**src/rtl/mips_multicycle_sequencer.sv**
```systemverilog
// Multi-cycle control sequencer for a single-issue MIPS datapath (R-type, addi, lw, sw).
// Latency: 5 cycles for R-type/addi, 5+MEM_LAT for lw, 4+MEM_LAT for sw, 3 for illegal (accept to IDLE).
// Backpressure: one instruction in flight; newinstr is ignored while busy (no queueing).
//
// Ports:
//   clk, rst          - system clock, asynchronous active-high reset
//   newinstr, opcode  - instruction-valid pulse and instrword[31:26], sampled only when accepted in IDLE
//   busy, done        - not-IDLE flag and one-cycle completion pulse
//   illegal           - last accepted opcode was unsupported (sticky until the next accept)
//   reg_write, mem_read, mem_write - clean single-edge strobes for the register file and data memory
//   mem_to_reg, reg_dst, alu_src, alu_op - datapath selects for the latched opcode
//   instr_count       - retired-instruction counter, wraps modulo 2^COUNT_W
module mips_multicycle_sequencer #(
    parameter int MEM_LAT = 2,
    parameter int COUNT_W = 16
) (
    input  logic               clk,
    input  logic               rst,
    input  logic               newinstr,
    input  logic [5:0]         opcode,
    output logic               busy,
    output logic               done,
    output logic               illegal,
    output logic               reg_write,
    output logic               mem_read,
    output logic               mem_write,
    output logic               mem_to_reg,
    output logic               reg_dst,
    output logic               alu_src,
    output logic [1:0]         alu_op,
    output logic [COUNT_W-1:0] instr_count
);

    // A latency below one cycle makes no sense for the memory; clamp it.
    localparam int LAT    = (MEM_LAT < 1) ? 1 : MEM_LAT;
    localparam int WAIT_W = (LAT > 1) ? $clog2(LAT) : 1;
    localparam logic [WAIT_W-1:0] WAIT_LOAD = WAIT_W'(LAT - 1);

    localparam logic [5:0] OP_RTYPE = 6'd0;
    localparam logic [5:0] OP_ADDI  = 6'd8;
    localparam logic [5:0] OP_LW    = 6'd35;
    localparam logic [5:0] OP_SW    = 6'd43;

    typedef enum logic [2:0] {
        S_IDLE   = 3'd0,
        S_DECODE = 3'd1,
        S_EXEC   = 3'd2,
        S_MEM_RD = 3'd3,
        S_MEM_WR = 3'd4,
        S_WB     = 3'd5,
        S_DONE   = 3'd6
    } state_t;

    // Select bundle: {mem_to_reg, reg_dst, alu_src, alu_op[1:0]}.
    function automatic logic [4:0] sel_of(input logic [5:0] op);
        logic [4:0] s;
        s = 5'b0_0_0_00;
        case (op)
            OP_RTYPE: s = 5'b0_1_0_10;
            OP_ADDI:  s = 5'b0_0_1_00;
            OP_LW:    s = 5'b1_0_1_00;
            OP_SW:    s = 5'b0_0_1_00;
            default:  s = 5'b0_0_0_00;   // unsupported: everything parked at 0
        endcase
        return s;
    endfunction

    function automatic logic supported(input logic [5:0] op);
        return (op == OP_RTYPE) || (op == OP_ADDI) || (op == OP_LW) || (op == OP_SW);
    endfunction

    // Architectural state
    state_t             state_q, state_d;
    logic [5:0]         op_q, op_d;
    logic [WAIT_W-1:0]  wait_q, wait_d;
    logic               illegal_q, illegal_d;
    logic [COUNT_W-1:0] count_q, count_d;

    // Registered outputs
    logic               busy_q, busy_d;
    logic               done_q, done_d;
    logic               reg_write_q, reg_write_d;
    logic               mem_read_q, mem_read_d;
    logic               mem_write_q, mem_write_d;
    logic [4:0]         sel_q, sel_d;

    // Next-state logic.
    always_comb begin
        state_d   = state_q;
        op_d      = op_q;
        wait_d    = wait_q;
        illegal_d = illegal_q;
        count_d   = count_q;

        case (state_q)
            S_IDLE: begin
                if (newinstr) begin
                    op_d      = opcode;
                    illegal_d = 1'b0;
                    state_d   = S_DECODE;
                end
            end
            S_DECODE: begin
                if (!supported(op_q)) begin
                    illegal_d = 1'b1;
                    state_d   = S_DONE;
                end else begin
                    state_d   = S_EXEC;
                end
            end
            S_EXEC: begin
                case (op_q)
                    OP_LW: begin
                        state_d = S_MEM_RD;
                        wait_d  = WAIT_LOAD;
                    end
                    OP_SW: begin
                        state_d = S_MEM_WR;
                        wait_d  = WAIT_LOAD;
                    end
                    default: state_d = S_WB;
                endcase
            end
            S_MEM_RD: begin
                // Stay for LAT cycles total; leave on the cycle the counter reads 0.
                if (wait_q == '0) state_d = S_WB;
                else              wait_d  = wait_q - WAIT_W'(1);
            end
            S_MEM_WR: begin
                if (wait_q == '0) state_d = S_DONE;
                else              wait_d  = wait_q - WAIT_W'(1);
            end
            S_WB: begin
                state_d = S_DONE;
            end
            S_DONE: begin
                if (!illegal_q) count_d = count_q + COUNT_W'(1);
                state_d = S_IDLE;
            end
            default: begin
                state_d = S_IDLE;
            end
        endcase
    end

    // Outputs are computed from the next state so that, once registered, they line
    // up exactly with the state they describe while coming straight from flops.
    always_comb begin
        busy_d      = (state_d != S_IDLE);
        done_d      = (state_d == S_DONE);
        reg_write_d = (state_d == S_WB);
        mem_read_d  = (state_d == S_MEM_RD);
        mem_write_d = (state_d == S_MEM_WR);
        sel_d       = (state_d == S_IDLE) ? 5'b0 : sel_of(op_d);
    end

    always_ff @(posedge clk or posedge rst) begin
        if (rst) begin
            state_q     <= S_IDLE;
            op_q        <= 6'd0;
            wait_q      <= '0;
            illegal_q   <= 1'b0;
            count_q     <= '0;
            busy_q      <= 1'b0;
            done_q      <= 1'b0;
            reg_write_q <= 1'b0;
            mem_read_q  <= 1'b0;
            mem_write_q <= 1'b0;
            sel_q       <= 5'b0;
        end else begin
            state_q     <= state_d;
            op_q        <= op_d;
            wait_q      <= wait_d;
            illegal_q   <= illegal_d;
            count_q     <= count_d;
            busy_q      <= busy_d;
            done_q      <= done_d;
            reg_write_q <= reg_write_d;
            mem_read_q  <= mem_read_d;
            mem_write_q <= mem_write_d;
            sel_q       <= sel_d;
        end
    end

    assign busy        = busy_q;
    assign done        = done_q;
    assign illegal     = illegal_q;
    assign reg_write   = reg_write_q;
    assign mem_read    = mem_read_q;
    assign mem_write   = mem_write_q;
    assign mem_to_reg  = sel_q[4];
    assign reg_dst     = sel_q[3];
    assign alu_src     = sel_q[2];
    assign alu_op      = sel_q[1:0];
    assign instr_count = count_q;

endmodule
```
**config.mk**
```make
export PLATFORM = asap7
export DESIGN_NAME = mips_multicycle_sequencer
export DESIGN_NICKNAME = d
export VERILOG_FILES = /design/src/rtl/mips_multicycle_sequencer.sv
export SDC_FILE = /design/constraint.sdc
export NUM_CORES = 1
export LEC_CHECK = 0
export BUFFER_PORTS_ARGS = -buffer_cell BUFx3_ASAP7_75t_R
export CAP_MARGIN = 10
export CORE_ASPECT_RATIO = 0.5
export CORE_MARGIN = 2.5
export CORE_UTILIZATION = 35
export CORNER = BC
export DETAILED_ROUTE_END_ITERATION = 10
export PLACE_DENSITY = 0.57
export SYNTH_ARGS = -nofsm -noshare
export SYNTH_HDL_FRONTEND = slang
export SYNTH_SLANG_ARGS = --single-unit
```
**constraint.sdc**
```tcl
# times in ps, capacitances in fF
create_clock -name clk -period 270 [get_ports clk]
set_input_delay 13.5 -clock clk [delete_from_list [all_inputs] [get_ports clk]]
set_output_delay 13.5 -clock clk [all_outputs]
set_load 2 [all_outputs]
```
Word level (Yosys, flattened, before mapping)
Cells that the tools add are included.

operators by class
  add/sub/neg operators = 2
  multiplexer cells = 16
  eq/ne operators = 19
  bitwise operators = 1
  reduce and logical (&&, ||, !) cells = 16

operators with widths
  kind                                                             number
  6-bit == test, second input constant                             4
  3-bit == test, second input constant                             6
  3-bit case mux with 6 select lines                               1
  16-bit by 1-bit adder with 16-bit output, second input constant  1
  5-bit case mux with 3 select lines                               1
  6-bit by 4-bit == test with 1-bit output, second input constant  2
  6-bit logical NOT                                                2
  3-bit 2-to-1 mux                                                 4
  6-bit 2-to-1 mux                                                 2
  3-bit by 2-bit == test with 1-bit output, second input constant  3
  3-bit logical NOT                                                2
  2-bit inequality test, second input constant                     3
  3-bit case mux with 2 select lines                               1
  2-bit OR reduction                                               3
  5-bit 2-to-1 mux                                                 1
  1-bit 2-to-1 mux                                                 4
  1-bit case mux with 2 select lines                               2
  2-bit AND reduction                                              2
  2-bit nonzero test                                               2
  3-bit by 1-bit == test with 1-bit output, second input constant  1
  1-bit logical OR                                                 3
  3-bit AND reduction                                              1
  3-bit nonzero test                                               1
  1-bit NOT                                                        1
  1-bit subtractor, second input constant                          1

storage, ports and cells
  logic and storage cells = 65
  register bits after elaboration = 37
  output and inout bits = 27

Longest topological paths before layout
Gate-level depths: netlist of the first run.

  depth after elaboration = 8
  mapped depth = 8
  mapped depth without buffers = 6

Worst setup path before layout of the first run
Ideal clock, no wire load.

  path type = register -> register
  start point = register count_q[1] (netlist: instr_count[1])
  end point = register count_q[15] (netlist: instr_count[15])
  setup slack = 53.6 ps
  setup time = 15.3 ps
  stages on the path, launching flop included = 6
  data arrival time = 201.1 ps
  cells stage by stage = DFFASRHQNx1 -> OR2x2 -> OR5x1 -> OR5x1 -> OR5x1 -> XNOR2x1

on the way
  cells in the longest elaborated chain, start to end = 1

ends and longest elaborated chain
  element                                   line  RTL
  start, declared                           77    logic [COUNT_W-1:0] count_q, count_d;
  start signal, assigned                    175   count_q <= count_d;
  16-bit by 1-bit adder with 16-bit output  137   if (!illegal_q) count_d = count_q + COUNT_W'(1);

No other way between the ends.
A chain may end at the register's enable or synchronous reset.

Worst setup path after layout of the first run
  start point = register state_q[0]
  end point = register count_q[15] (netlist: instr_count[15])

on the way
  cells in the longest elaborated chain, start to end = 2

ends and longest elaborated chain
  element                        line  RTL
  start, declared                73    state_t state_q, state_d;
  start signal, assigned         171   state_q <= state_d;
  3-bit == test                  95    case (state_q)
  2-bit AND reduction (no line)  --

No other way between the ends.

==> results of run 1 <==
==> layout by cell type, fill, tap and decap left out <==
master / instances
TIEHIx1: 35
INVx3: 1
AOI21x1: 1
DFFASRHQNx1: 35
OR4x1: 7
BUFx8: 2
OAI21x1: 2
INVx1: 34
AND3x1: 3
NAND2x1: 5
AO22x1: 1
BUFx4: 5
XNOR2x2: 12
OA21x2: 7
BUFx3: 36
NOR2x1: 12
AND5x1: 1
AND2x2: 11
TIELOx1: 1
OR2x2: 4
OA211x2: 2
XNOR2x1: 2
AO21x1: 10
OA222x2: 1
BUFx2: 11
AND4x1: 4
OR3x1: 7
OR5x1: 4
AO32x1: 1
==> cell type report <==
type                    instances  area (um^2)  area share
clock buffers                   8        0.933      0.0285
inverters                      35         1.56      0.0477
multi-input cells              97         10.2       0.314
flip-flops and latches         35         13.3       0.406
well taps                      42         1.22      0.0375
tie cells                      36         1.57      0.0482
repair buffers                 46         3.88       0.119
==> sequential cells by signal, summed over array words and instances (netlist names) <==
name	flops
busy	1
done	1
illegal	1
instr_count	16
mem_read	1
mem_write	1
op_q	6
reg_write	1
sel_q	3
state_q	3
wait_q	1
==> cells by family (layout without fill, tap and decap cells) <==
kind of cell           count (synthesis)  count (layout)  share of synthesized area
AND/OR/NAND/NOR                       58              58                      0.210
buffers and inverters                 41              89                     0.0806
flip-flops                            35              35                      0.517
AO/OA/AOI/OAI                         25              25                      0.101
XOR/XNOR                              14              14                     0.0886
other                                  2              36                    0.00341
==> stage by stage <==
stage | hold WS [ps] | setup slack [ps] | instance area (um^2) | utilization | power, uW
after floorplan | 16.4 | 53.6 | 27.2 | - | 550
after global placement | 28.8 | 43.9 | 31.0 | 0.454 | 610
after detailed placement | 29.4 | 41.2 | 31.0 | 0.454 | 613
after CTS | 5.48 | 38.6 | 32.7 | 0.479 | 760
after global routing | 7.59 | 31.2 | 32.7 | 0.479 | 785
final | 3.65 | 37.7 | 32.7 | 0.479 | 755
==> repair_timing <==
action | CTS | global route
hold buffers | 10 | 0
setup buffers | 0 | 0
endpoints found under the hold margin | 6 | 0
==> routing by layer <==
metal,global-route usage,vias up
M3,0.0626,74
M4,0.0103,27
M7,0,-
M5,0.0114,0
M1,-,685
M6,0,0
M2,0.0650,941
==> worst max path at each step <==
stage / to / slack (ps) / depth (start not counted)
2_1_floorplan: instr_count[15] / 54 / 5
3_3_place_gp: instr_count[15] / 44 / 5
3_5_place_dp: instr_count[15] / 41 / 5
4_1_cts: instr_count[15] / 39 / 5
5_1_grt: instr_count[15] / 31 / 5
6_report: instr_count[15] / 38 / 5
==> power groups by stage <==
stage          sequential [uW]  clock, uW  combinational (uW)
5_1_grt                    286        153                 346
2_1_floorplan              273          0                 277
6_report                   282        144                 328
3_5_place_dp               287          0                 326
3_3_place_gp               285          0                 325
4_1_cts                    283        147                 330
==> worst reg2reg max path: cells and delay by family (launching register included) <==
kind,cells,stage delay [ps]
buf+inv,1,14
flops,1,63
simple gates,3,132
xor+xnor,1,10
==> flow_summary.yaml, run 1 <==
flow_run:
  drv_cap: 0
setup_path:
  rr_worst_depth: 5
  crit_family: "simple AND/OR/NAND/NOR gates"
  crit_fanout: 8
  regToRegEndpoint: "instr_count[15]"
  reg2reg_slack_ps: 38
  crit_buf_inv: 1
  crit_chain: "INVx3 -> OR5x1 -> OR5x1 -> OR5x1 -> XNOR2x1"
  slowest_delay_ps: 63
  worst_setup_path_start_kind: "register"
  worst-setup-path-type: "register to register"
  endpoint_kind: "register"
  reg2reg_from: "state_q[0]"
  cp.required_ps: 297
  cp_common_cell: "OR5x1"
  cpMaxStageDelayCell: "DFFASRHQNx1"
  worstPathArrival_ps: 259
  startpoint: "state_q[0]"
logic_synthesis:
  synthTopCellsByArea: "DFFASRHQNx1 52%, XNOR2x2 7.5%, INVx1 5.8%"
  yosysMostFrequentCell: "DFFASRHQNx1"
  ys_ff_latch: 35
  synthesis.area_um2: 25.7
  async_reset_ff_frac: 1.00
  synth_top_area_share: 0.517
  ys_seq_area_frac: 0.517
  synth_commonest_cells: "35 x DFFASRHQNx1, 34 x INVx1, 12 x NOR2x1, 12 x XNOR2x2, 11 x AND2x2"
  avgSynthCellArea_um2: 0.147
  yosys_warnings: 1
  yosysTopAreaCell: "DFFASRHQNx1"
  yosysUniqueCellTypes: 27
  synth_ff_type: "DFFASRHQNx1"
  synth_cells: 175
cells_and_area:
  num_antenna_cells: 0
  fill_cells: 367
  drive_above_1_share: 0.358
  nets: 265
  synthToLayoutAreaGrowth_pct: 27.3
  final_cells: 299
placed_design:
  globalplace.congestion: 0.556
  portBuffers: 34
  dp.cells: 281
  dp.final_hpwl_um: 382
sta:
  max_freq_mhz: 4300
  rsz0062_at_grt: "false"
  maxSlewHeadroom: 0.580
  worst_slew_pin_slew_ps: 134
  period_minus_slack_ps: 232
  slew_violations: 0
  period_share: 0.860
  hold_violations: 0
  setup_viol: 0
  setup_tns_ps: 0
  skew_ps: 2.01
power_and_ir_drop:
  pwr-share-seq: 0.374
  pwr-share-comb: 0.435
  p_sw_uw: 281
  pwr-share-clk: 0.191
  internal_power_uw: 473
  swShare: 0.373
  peakVddDrop_v: 0.00616
  p_leak_uw: 0.0163
  p_per_area_nw_per_um2: 23100
floorplanning:
  die_y_um: 11.1
  die_w_um: 17.1
  die-area_um2: 189
  io_pins: 36
  core-area_um2: 68.3
  start_util: 0.376
  rows: 21
route:
  drtAntennaViolNets: 0
  highest_layer: "M5"
  wl_m3_um: 232
  route.m4.wl_um: 24
  dr_total_vias: 1727
  wl_per_cell_um: 1.57
  drt_wl_total_um: 468
  via_per_inst: 5.78
  m2_length_um: 188
  firstDrtPassIters: 4
  remaining_drc_errors: 0
  drt_iter0_drc: 53
global_routing:
  grtUsageTotal: 0.0307
  overflow: 0
  grt_pass1_wl_um: 766
  grt_max_degree: 23
  grt_pass1_vias: 1598
clock_tree:
  cts_made_buffers: 5
  cts_resized: 0
  cts_tree: "built"
  clockBufferDepth: 2
  clock_sinks: 35
  h-tree-depth: 2
  clk_latency_ps: 41
  clk_pin_slew_worst_paths_ps: 15
  cts_root_buf: "BUFx4"
status:
  status: "complete, no violations"
hold_path:
  min_path_type: "primary input to asynchronous set/reset pin"
No activity file was read; power rests on OpenSTA's default activity.
==> run 2, diff against run 1 <==
--- a/config.mk
+++ b/config.mk
@@ -12,7 +12,9 @@
 export CORE_UTILIZATION = 35
 export CORNER = BC
 export DETAILED_ROUTE_END_ITERATION = 10
+export MAX_ROUTING_LAYER = M5
 export PLACE_DENSITY = 0.57
 export SYNTH_ARGS = -nofsm -noshare
 export SYNTH_HDL_FRONTEND = slang
 export SYNTH_SLANG_ARGS = --single-unit
+export TNS_END_PERCENT = 100
==> run 2 against run 1 <==
  * Combinational power about the same
  * Die area unchanged
  * Hold slack better by 0.39 ps
  * Critical path depth unchanged
  * Count of clock-buffer cells in the layout unchanged
  * Final area unchanged
  * Utilization unchanged
  * First-iteration DRC count up 15%
  * Wire length up 0.43%
  * Sequential cell count unchanged
  * Largest cell class unchanged
==> flow_summary.yaml, run 2 (synthesis results as in run 1) <==
setup_path:
  worstPathArrival_ps: 258
  cp.required_ps: 297
  endpoint_kind: "register"
  worst_setup_path_start_kind: "register"
  worst-setup-path-type: "register to register"
  crit_fanout: 8
power_and_ir_drop:
  p_per_area_nw_per_um2: 23100
  power_uw: 755
  peakVddDrop_v: 0.00560
  p_leak_uw: 0.0163
sta:
  hold_violations: 0
  worst_slew_pin_slew_ps: 135
  maxSlewHeadroom: 0.580
  setup_viol: 0
  rsz0062_at_grt: "false"
  setup_tns_ps: 0
  skew_ps: 2.11
  period_minus_slack_ps: 231
  max_freq_mhz: 4330
  slew_violations: 0
  period_share: 0.855
clock_tree:
  cts_tree: "built"
  postCtsSetupBuffers: 0
  clk_pin_slew_worst_paths_ps: 16
  cts_hold_buf: 10
  clockBufferDepth: 2
  h-tree-depth: 2
  clock_sinks: 35
  cts_root_buf: "BUFx4"
  cts_made_buffers: 5
  clk_latency_ps: 41
  cts_resized: 0
hold_path:
  min_path_type: "primary input to asynchronous set/reset pin"
cells_and_area:
  largest_reg_flops: 16
  final_common_cell: "BUFx3"
  drive_above_1_share: 0.358
  num_antenna_cells: 0
  mostFrequentLayoutCells: "36 x BUFx3, 35 x DFFASRHQNx1, 35 x TIEHIx1, 34 x INVx1"
  nets: 265
  synthToLayoutAreaGrowth_pct: 27.3
flow_run:
  drv_cap: 0
global_routing:
  grt_pass1_vias: 1652
  busiest_layer: "M2"
  overflow: 0
  grt_util_m4: 0.0101
  grtUsageTotal: 0.0404
  m2_usage: 0.0665
  grt_pass1_wl_um: 770
  grt_max_degree: 23
  gr-usage-m3: 0.0621
floorplanning:
  io_pins: 36
  die-area_um2: 189
  die_y_um: 11.1
  core-area_um2: 68.3
  rows: 21
  die_w_um: 17.1
  start_util: 0.376
route:
  remaining_drc_errors: 0
  firstDrtPassIters: 3
  dr_total_vias: 1737
  wl_per_cell_um: 1.57
  drt_wl_total_um: 470
  drt_iter0_drc: 61
  drtAntennaViolNets: 0
  via_per_inst: 5.81
placed_design:
  portBuffers: 34
  dp.final_hpwl_um: 384
  globalplace.congestion: 0.627
status:
  status: "complete, no violations"
-- run 2: cell counts in the layout (fill, tap and decap cells not counted) --
No cell type changed its count.
-- run 2: worst paths after layout --
path                       slack, ps            start              end  cells past startpoint
max                               39       state_q[0]  instr_count[15]                      5
max in group asynchronous        204              rst       state_q[0]                      3
max reg2reg                       39       state_q[0]  instr_count[15]                      5
min in group clk                   9        opcode[5]          op_q[5]                      4
min reg2reg                       42  instr_count[15]  instr_count[15]                      2
min                                4              rst  instr_count[14]                      2
-- run 2: layer usage --
layer	vias to the layer above	wire length, um
M6	0	0
M1	683	-
M4	29	27
M5	0	22
M2	953	189
M7	-	0
M3	72	231
-- run 2: report_power, final --
part	switching, uW	internal, uW	total, uW
registers	59.3	223	283
clock network	63.4	82.1	146
logic	159	168	326
total	281	473	755
-- run 2: critical path: stages, from the launching register on --
cell and delay, ps:
DFFASRHQNx1 63, INVx3 12, OR5x1 42, OR5x1 49
OR5x1 40, XNOR2x1 10
-- run 2: through the flow --
step	instances	hold slack (ps)	util	area (um^2)	setup WS [ps]
2_1_floorplan	209	16.4	-	27.2	53.6
6_report	299	4.04	0.479	32.7	39.1
5_1_grt	299	7.81	0.479	32.7	32.3
3_3_place_gp	281	28.8	0.454	31.0	43.8
3_5_place_dp	281	29.5	0.454	31.0	41.0
4_1_cts	299	4.99	0.479	32.7	38.6
-- run 2: area by class of cell --
class	count	area (um^2)
inverters	35	1.56
clock buffers	8	0.933
well taps	42	1.22
flip-flops and latches	35	13.3
repair buffers	46	3.88
multi-input cells	97	10.2
fillers	381	35.6
tie cells	36	1.57
==> run 3, diff against run 2 <==
--- a/config.mk
+++ b/config.mk
@@ -13,7 +13,7 @@
 export CORNER = BC
 export DETAILED_ROUTE_END_ITERATION = 10
 export MAX_ROUTING_LAYER = M5
-export PLACE_DENSITY = 0.57
+export PLACE_DENSITY = 0.59
 export SYNTH_ARGS = -nofsm -noshare
 export SYNTH_HDL_FRONTEND = slang
 export SYNTH_SLANG_ARGS = --single-unit
==> constraint.sdc (replaced) <==
# times in ps, capacitances in fF
create_clock -name clk -period 270 [get_ports clk]
set_input_delay 40.5 -clock clk [delete_from_list [all_inputs] [get_ports clk]]
set_output_delay 40.5 -clock clk [all_outputs]
set_load 2 [all_outputs]
==> run 3 against run 2 <==
  * Register-to-register slack is essentially flat
  * Final area fell by 2.8%
  * Clock skew is 0.14 ps higher
  * Wire length stayed put
  * First-iteration DRC count decreased by 13%
  * Clock power is 16% lower
  * Combinational power about the same
  * Final cell count shrank 3.3%
  * Total power fell by 3.4%
  * Global-route usage decreased by 0.061 points
  * Fmax is 0.63% lower
==> flow_summary.yaml, run 3 (synthesis results as in run 1) <==
global_routing:
  grt_pass1_vias: 1572
  grt_pass1_wl_um: 750
  grt_max_degree: 20
  overflow: 0
  grtUsageTotal: 0.0398
cells_and_area:
  final_cells: 289
  final_common_cell: "BUFx3"
  mostFrequentLayoutCells: "36 x BUFx3, 35 x DFFASRHQNx1, 35 x TIEHIx1, 34 x INVx1"
  num_antenna_cells: 0
  synthToLayoutAreaGrowth_pct: 23.7
  largest_reg_flops: 16
  drive_above_1_share: 0.332
  nets: 255
  fill_cells: 374
setup_path:
  worst_setup_path_start_kind: "register"
  cp.required_ps: 298
  crit_family: "simple AND/OR/NAND/NOR gates"
  crit_end: "instr_count[15]"
  crit_fanout: 8
  path_depth: 5
  slowest_delay_ps: 64
  startpoint: "state_q[0]"
  crit_buf_inv: 1
  cpMaxStageDelayCell: "DFFASRHQNx1"
  crit_chain: "INVx3 -> OR5x1 -> OR5x1 -> OR5x1 -> XNOR2x1"
  cp_common_cell: "OR5x1"
  reg2reg_from: "state_q[0]"
  reg2reg_slack_ps: 38
  worstPathArrival_ps: 260
  regToRegEndpoint: "instr_count[15]"
  endpoint_kind: "register"
  rr_worst_depth: 5
  worst-setup-path-type: "register to register"
clock_tree:
  postCtsSetupBuffers: 0
  clk_pin_slew_worst_paths_ps: 17
  h-tree-depth: 2
  cts_tree: "built"
  cts_resized: 0
  clk_latency_ps: 41
  cts_made_buffers: 5
  cts_hold_buf: 0
  clock_sinks: 35
  cts_root_buf: "BUFx4"
  clockBufferDepth: 2
sta:
  rsz0062_at_grt: "false"
  period_minus_slack_ps: 232
  worst_slew_pin_slew_ps: 119
  setup_viol: 0
  max_freq_mhz: 4300
  slew_violations: 0
  skew_ps: 2.25
  maxSlewHeadroom: 0.630
  setup_tns_ps: 0
  period_share: 0.861
  hold_violations: 0
floorplanning:
  core-area_um2: 68.3
  die-area_um2: 189
  rows: 21
  die_w_um: 17.1
  start_util: 0.376
  io_pins: 36
  die_y_um: 11.1
route:
  remaining_drc_errors: 0
  firstDrtPassIters: 4
  drtAntennaViolNets: 0
  via_per_inst: 5.90
  m2_length_um: 179
  drt_wl_total_um: 470
  wl_per_cell_um: 1.63
  route.m4.wl_um: 33
  drt_iter0_drc: 53
  dr_total_vias: 1706
  wl_m3_um: 233
power_and_ir_drop:
  power_uw: 729
  p_per_area_nw_per_um2: 22900
  p_leak_uw: 0.0157
  peakVddDrop_v: 0.00579
hold_path:
  min_path_type: "primary input to register"
placed_design:
  dp.final_hpwl_um: 379
  dp.cells: 281
  portBuffers: 34
  globalplace.congestion: 0.623
flow_run:
  drv_cap: 0
status:
  status: "complete, no violations"
-- run 3: cell count changes in the layout (fill, tap and decap cells not counted) --
cell,before,now
INVx3,1,3
INVx4,0,1
BUFx2,11,0
BUFx8,2,0
-- run 3: through the flow --
step                      hold WS [ps]   util  worst slack, ps  cell area, um^2
final                             10.9  0.465             37.6             31.8
after global routing              9.41  0.465             30.9             31.8
after CTS                         9.92  0.465             38.3             31.8
after detailed placement          42.7  0.454             40.9             31.0
after global placement            42.3  0.454             43.8             31.0
after floorplan                   43.4      -             53.6             27.2
-- run 3: final cells by class --
| type | instances | area [um^2] | area share |
|---|---|---|---|
| timing repair buffer | 36 | 3.15 | 0.0991 |
| tie | 36 | 1.57 | 0.0496 |
| tap | 42 | 1.22 | 0.0385 |
| multi-input combinational | 97 | 10.2 | 0.323 |
| clock inverter | 3 | 0.233 | 0.00734 |
| sequential | 35 | 13.3 | 0.418 |
| clock buffer | 5 | 0.510 | 0.0161 |
| inverter | 35 | 1.56 | 0.0491 |
-- run 3: layer usage --
layer | GRT usage | part of all wire | up-vias
M3 | 0.0602 | 0.50 | 64
M6 | - | 0 | 0
M4 | 0.0128 | 0.070 | 28
M2 | 0.0631 | 0.38 | 950
M1 | - | - | 664
M5 | 0.0129 | 0.049 | 0
M7 | - | 0 | -
-- run 3: power breakdown --
group | internal [uW] | leakage, uW | switching (uW)
Clock | 50.6 | 0.000544 | 71.9
Combinational | 165 | 0.0114 | 159
Sequential | 223 | 0.00374 | 58.9
Total | 439 | 0.0157 | 290
-- run 3: how the worst min path moves through the flow --
stage	start	to	slack (ps)	depth (start not counted)
after floorplan	opcode[2]	op_q[2]	43	1
final	opcode[2]	op_q[2]	11	2
after global routing	opcode[2]	op_q[2]	9	2
after detailed placement	instr_count[15]	instr_count[15]	43	2
after CTS	opcode[2]	op_q[2]	10	2
after global placement	instr_count[15]	instr_count[15]	42	2
-- run 3: worst register-to-register path: cells and delay by family (launching register included) --
| kind | cells | stage delay, ps |
|---|---|---|
| xor gates and xnor gates | 1 | 10 |
| buffers and inverters | 1 | 13 |
| DFF | 1 | 64 |
| and+or+nand+nor | 3 | 132 |
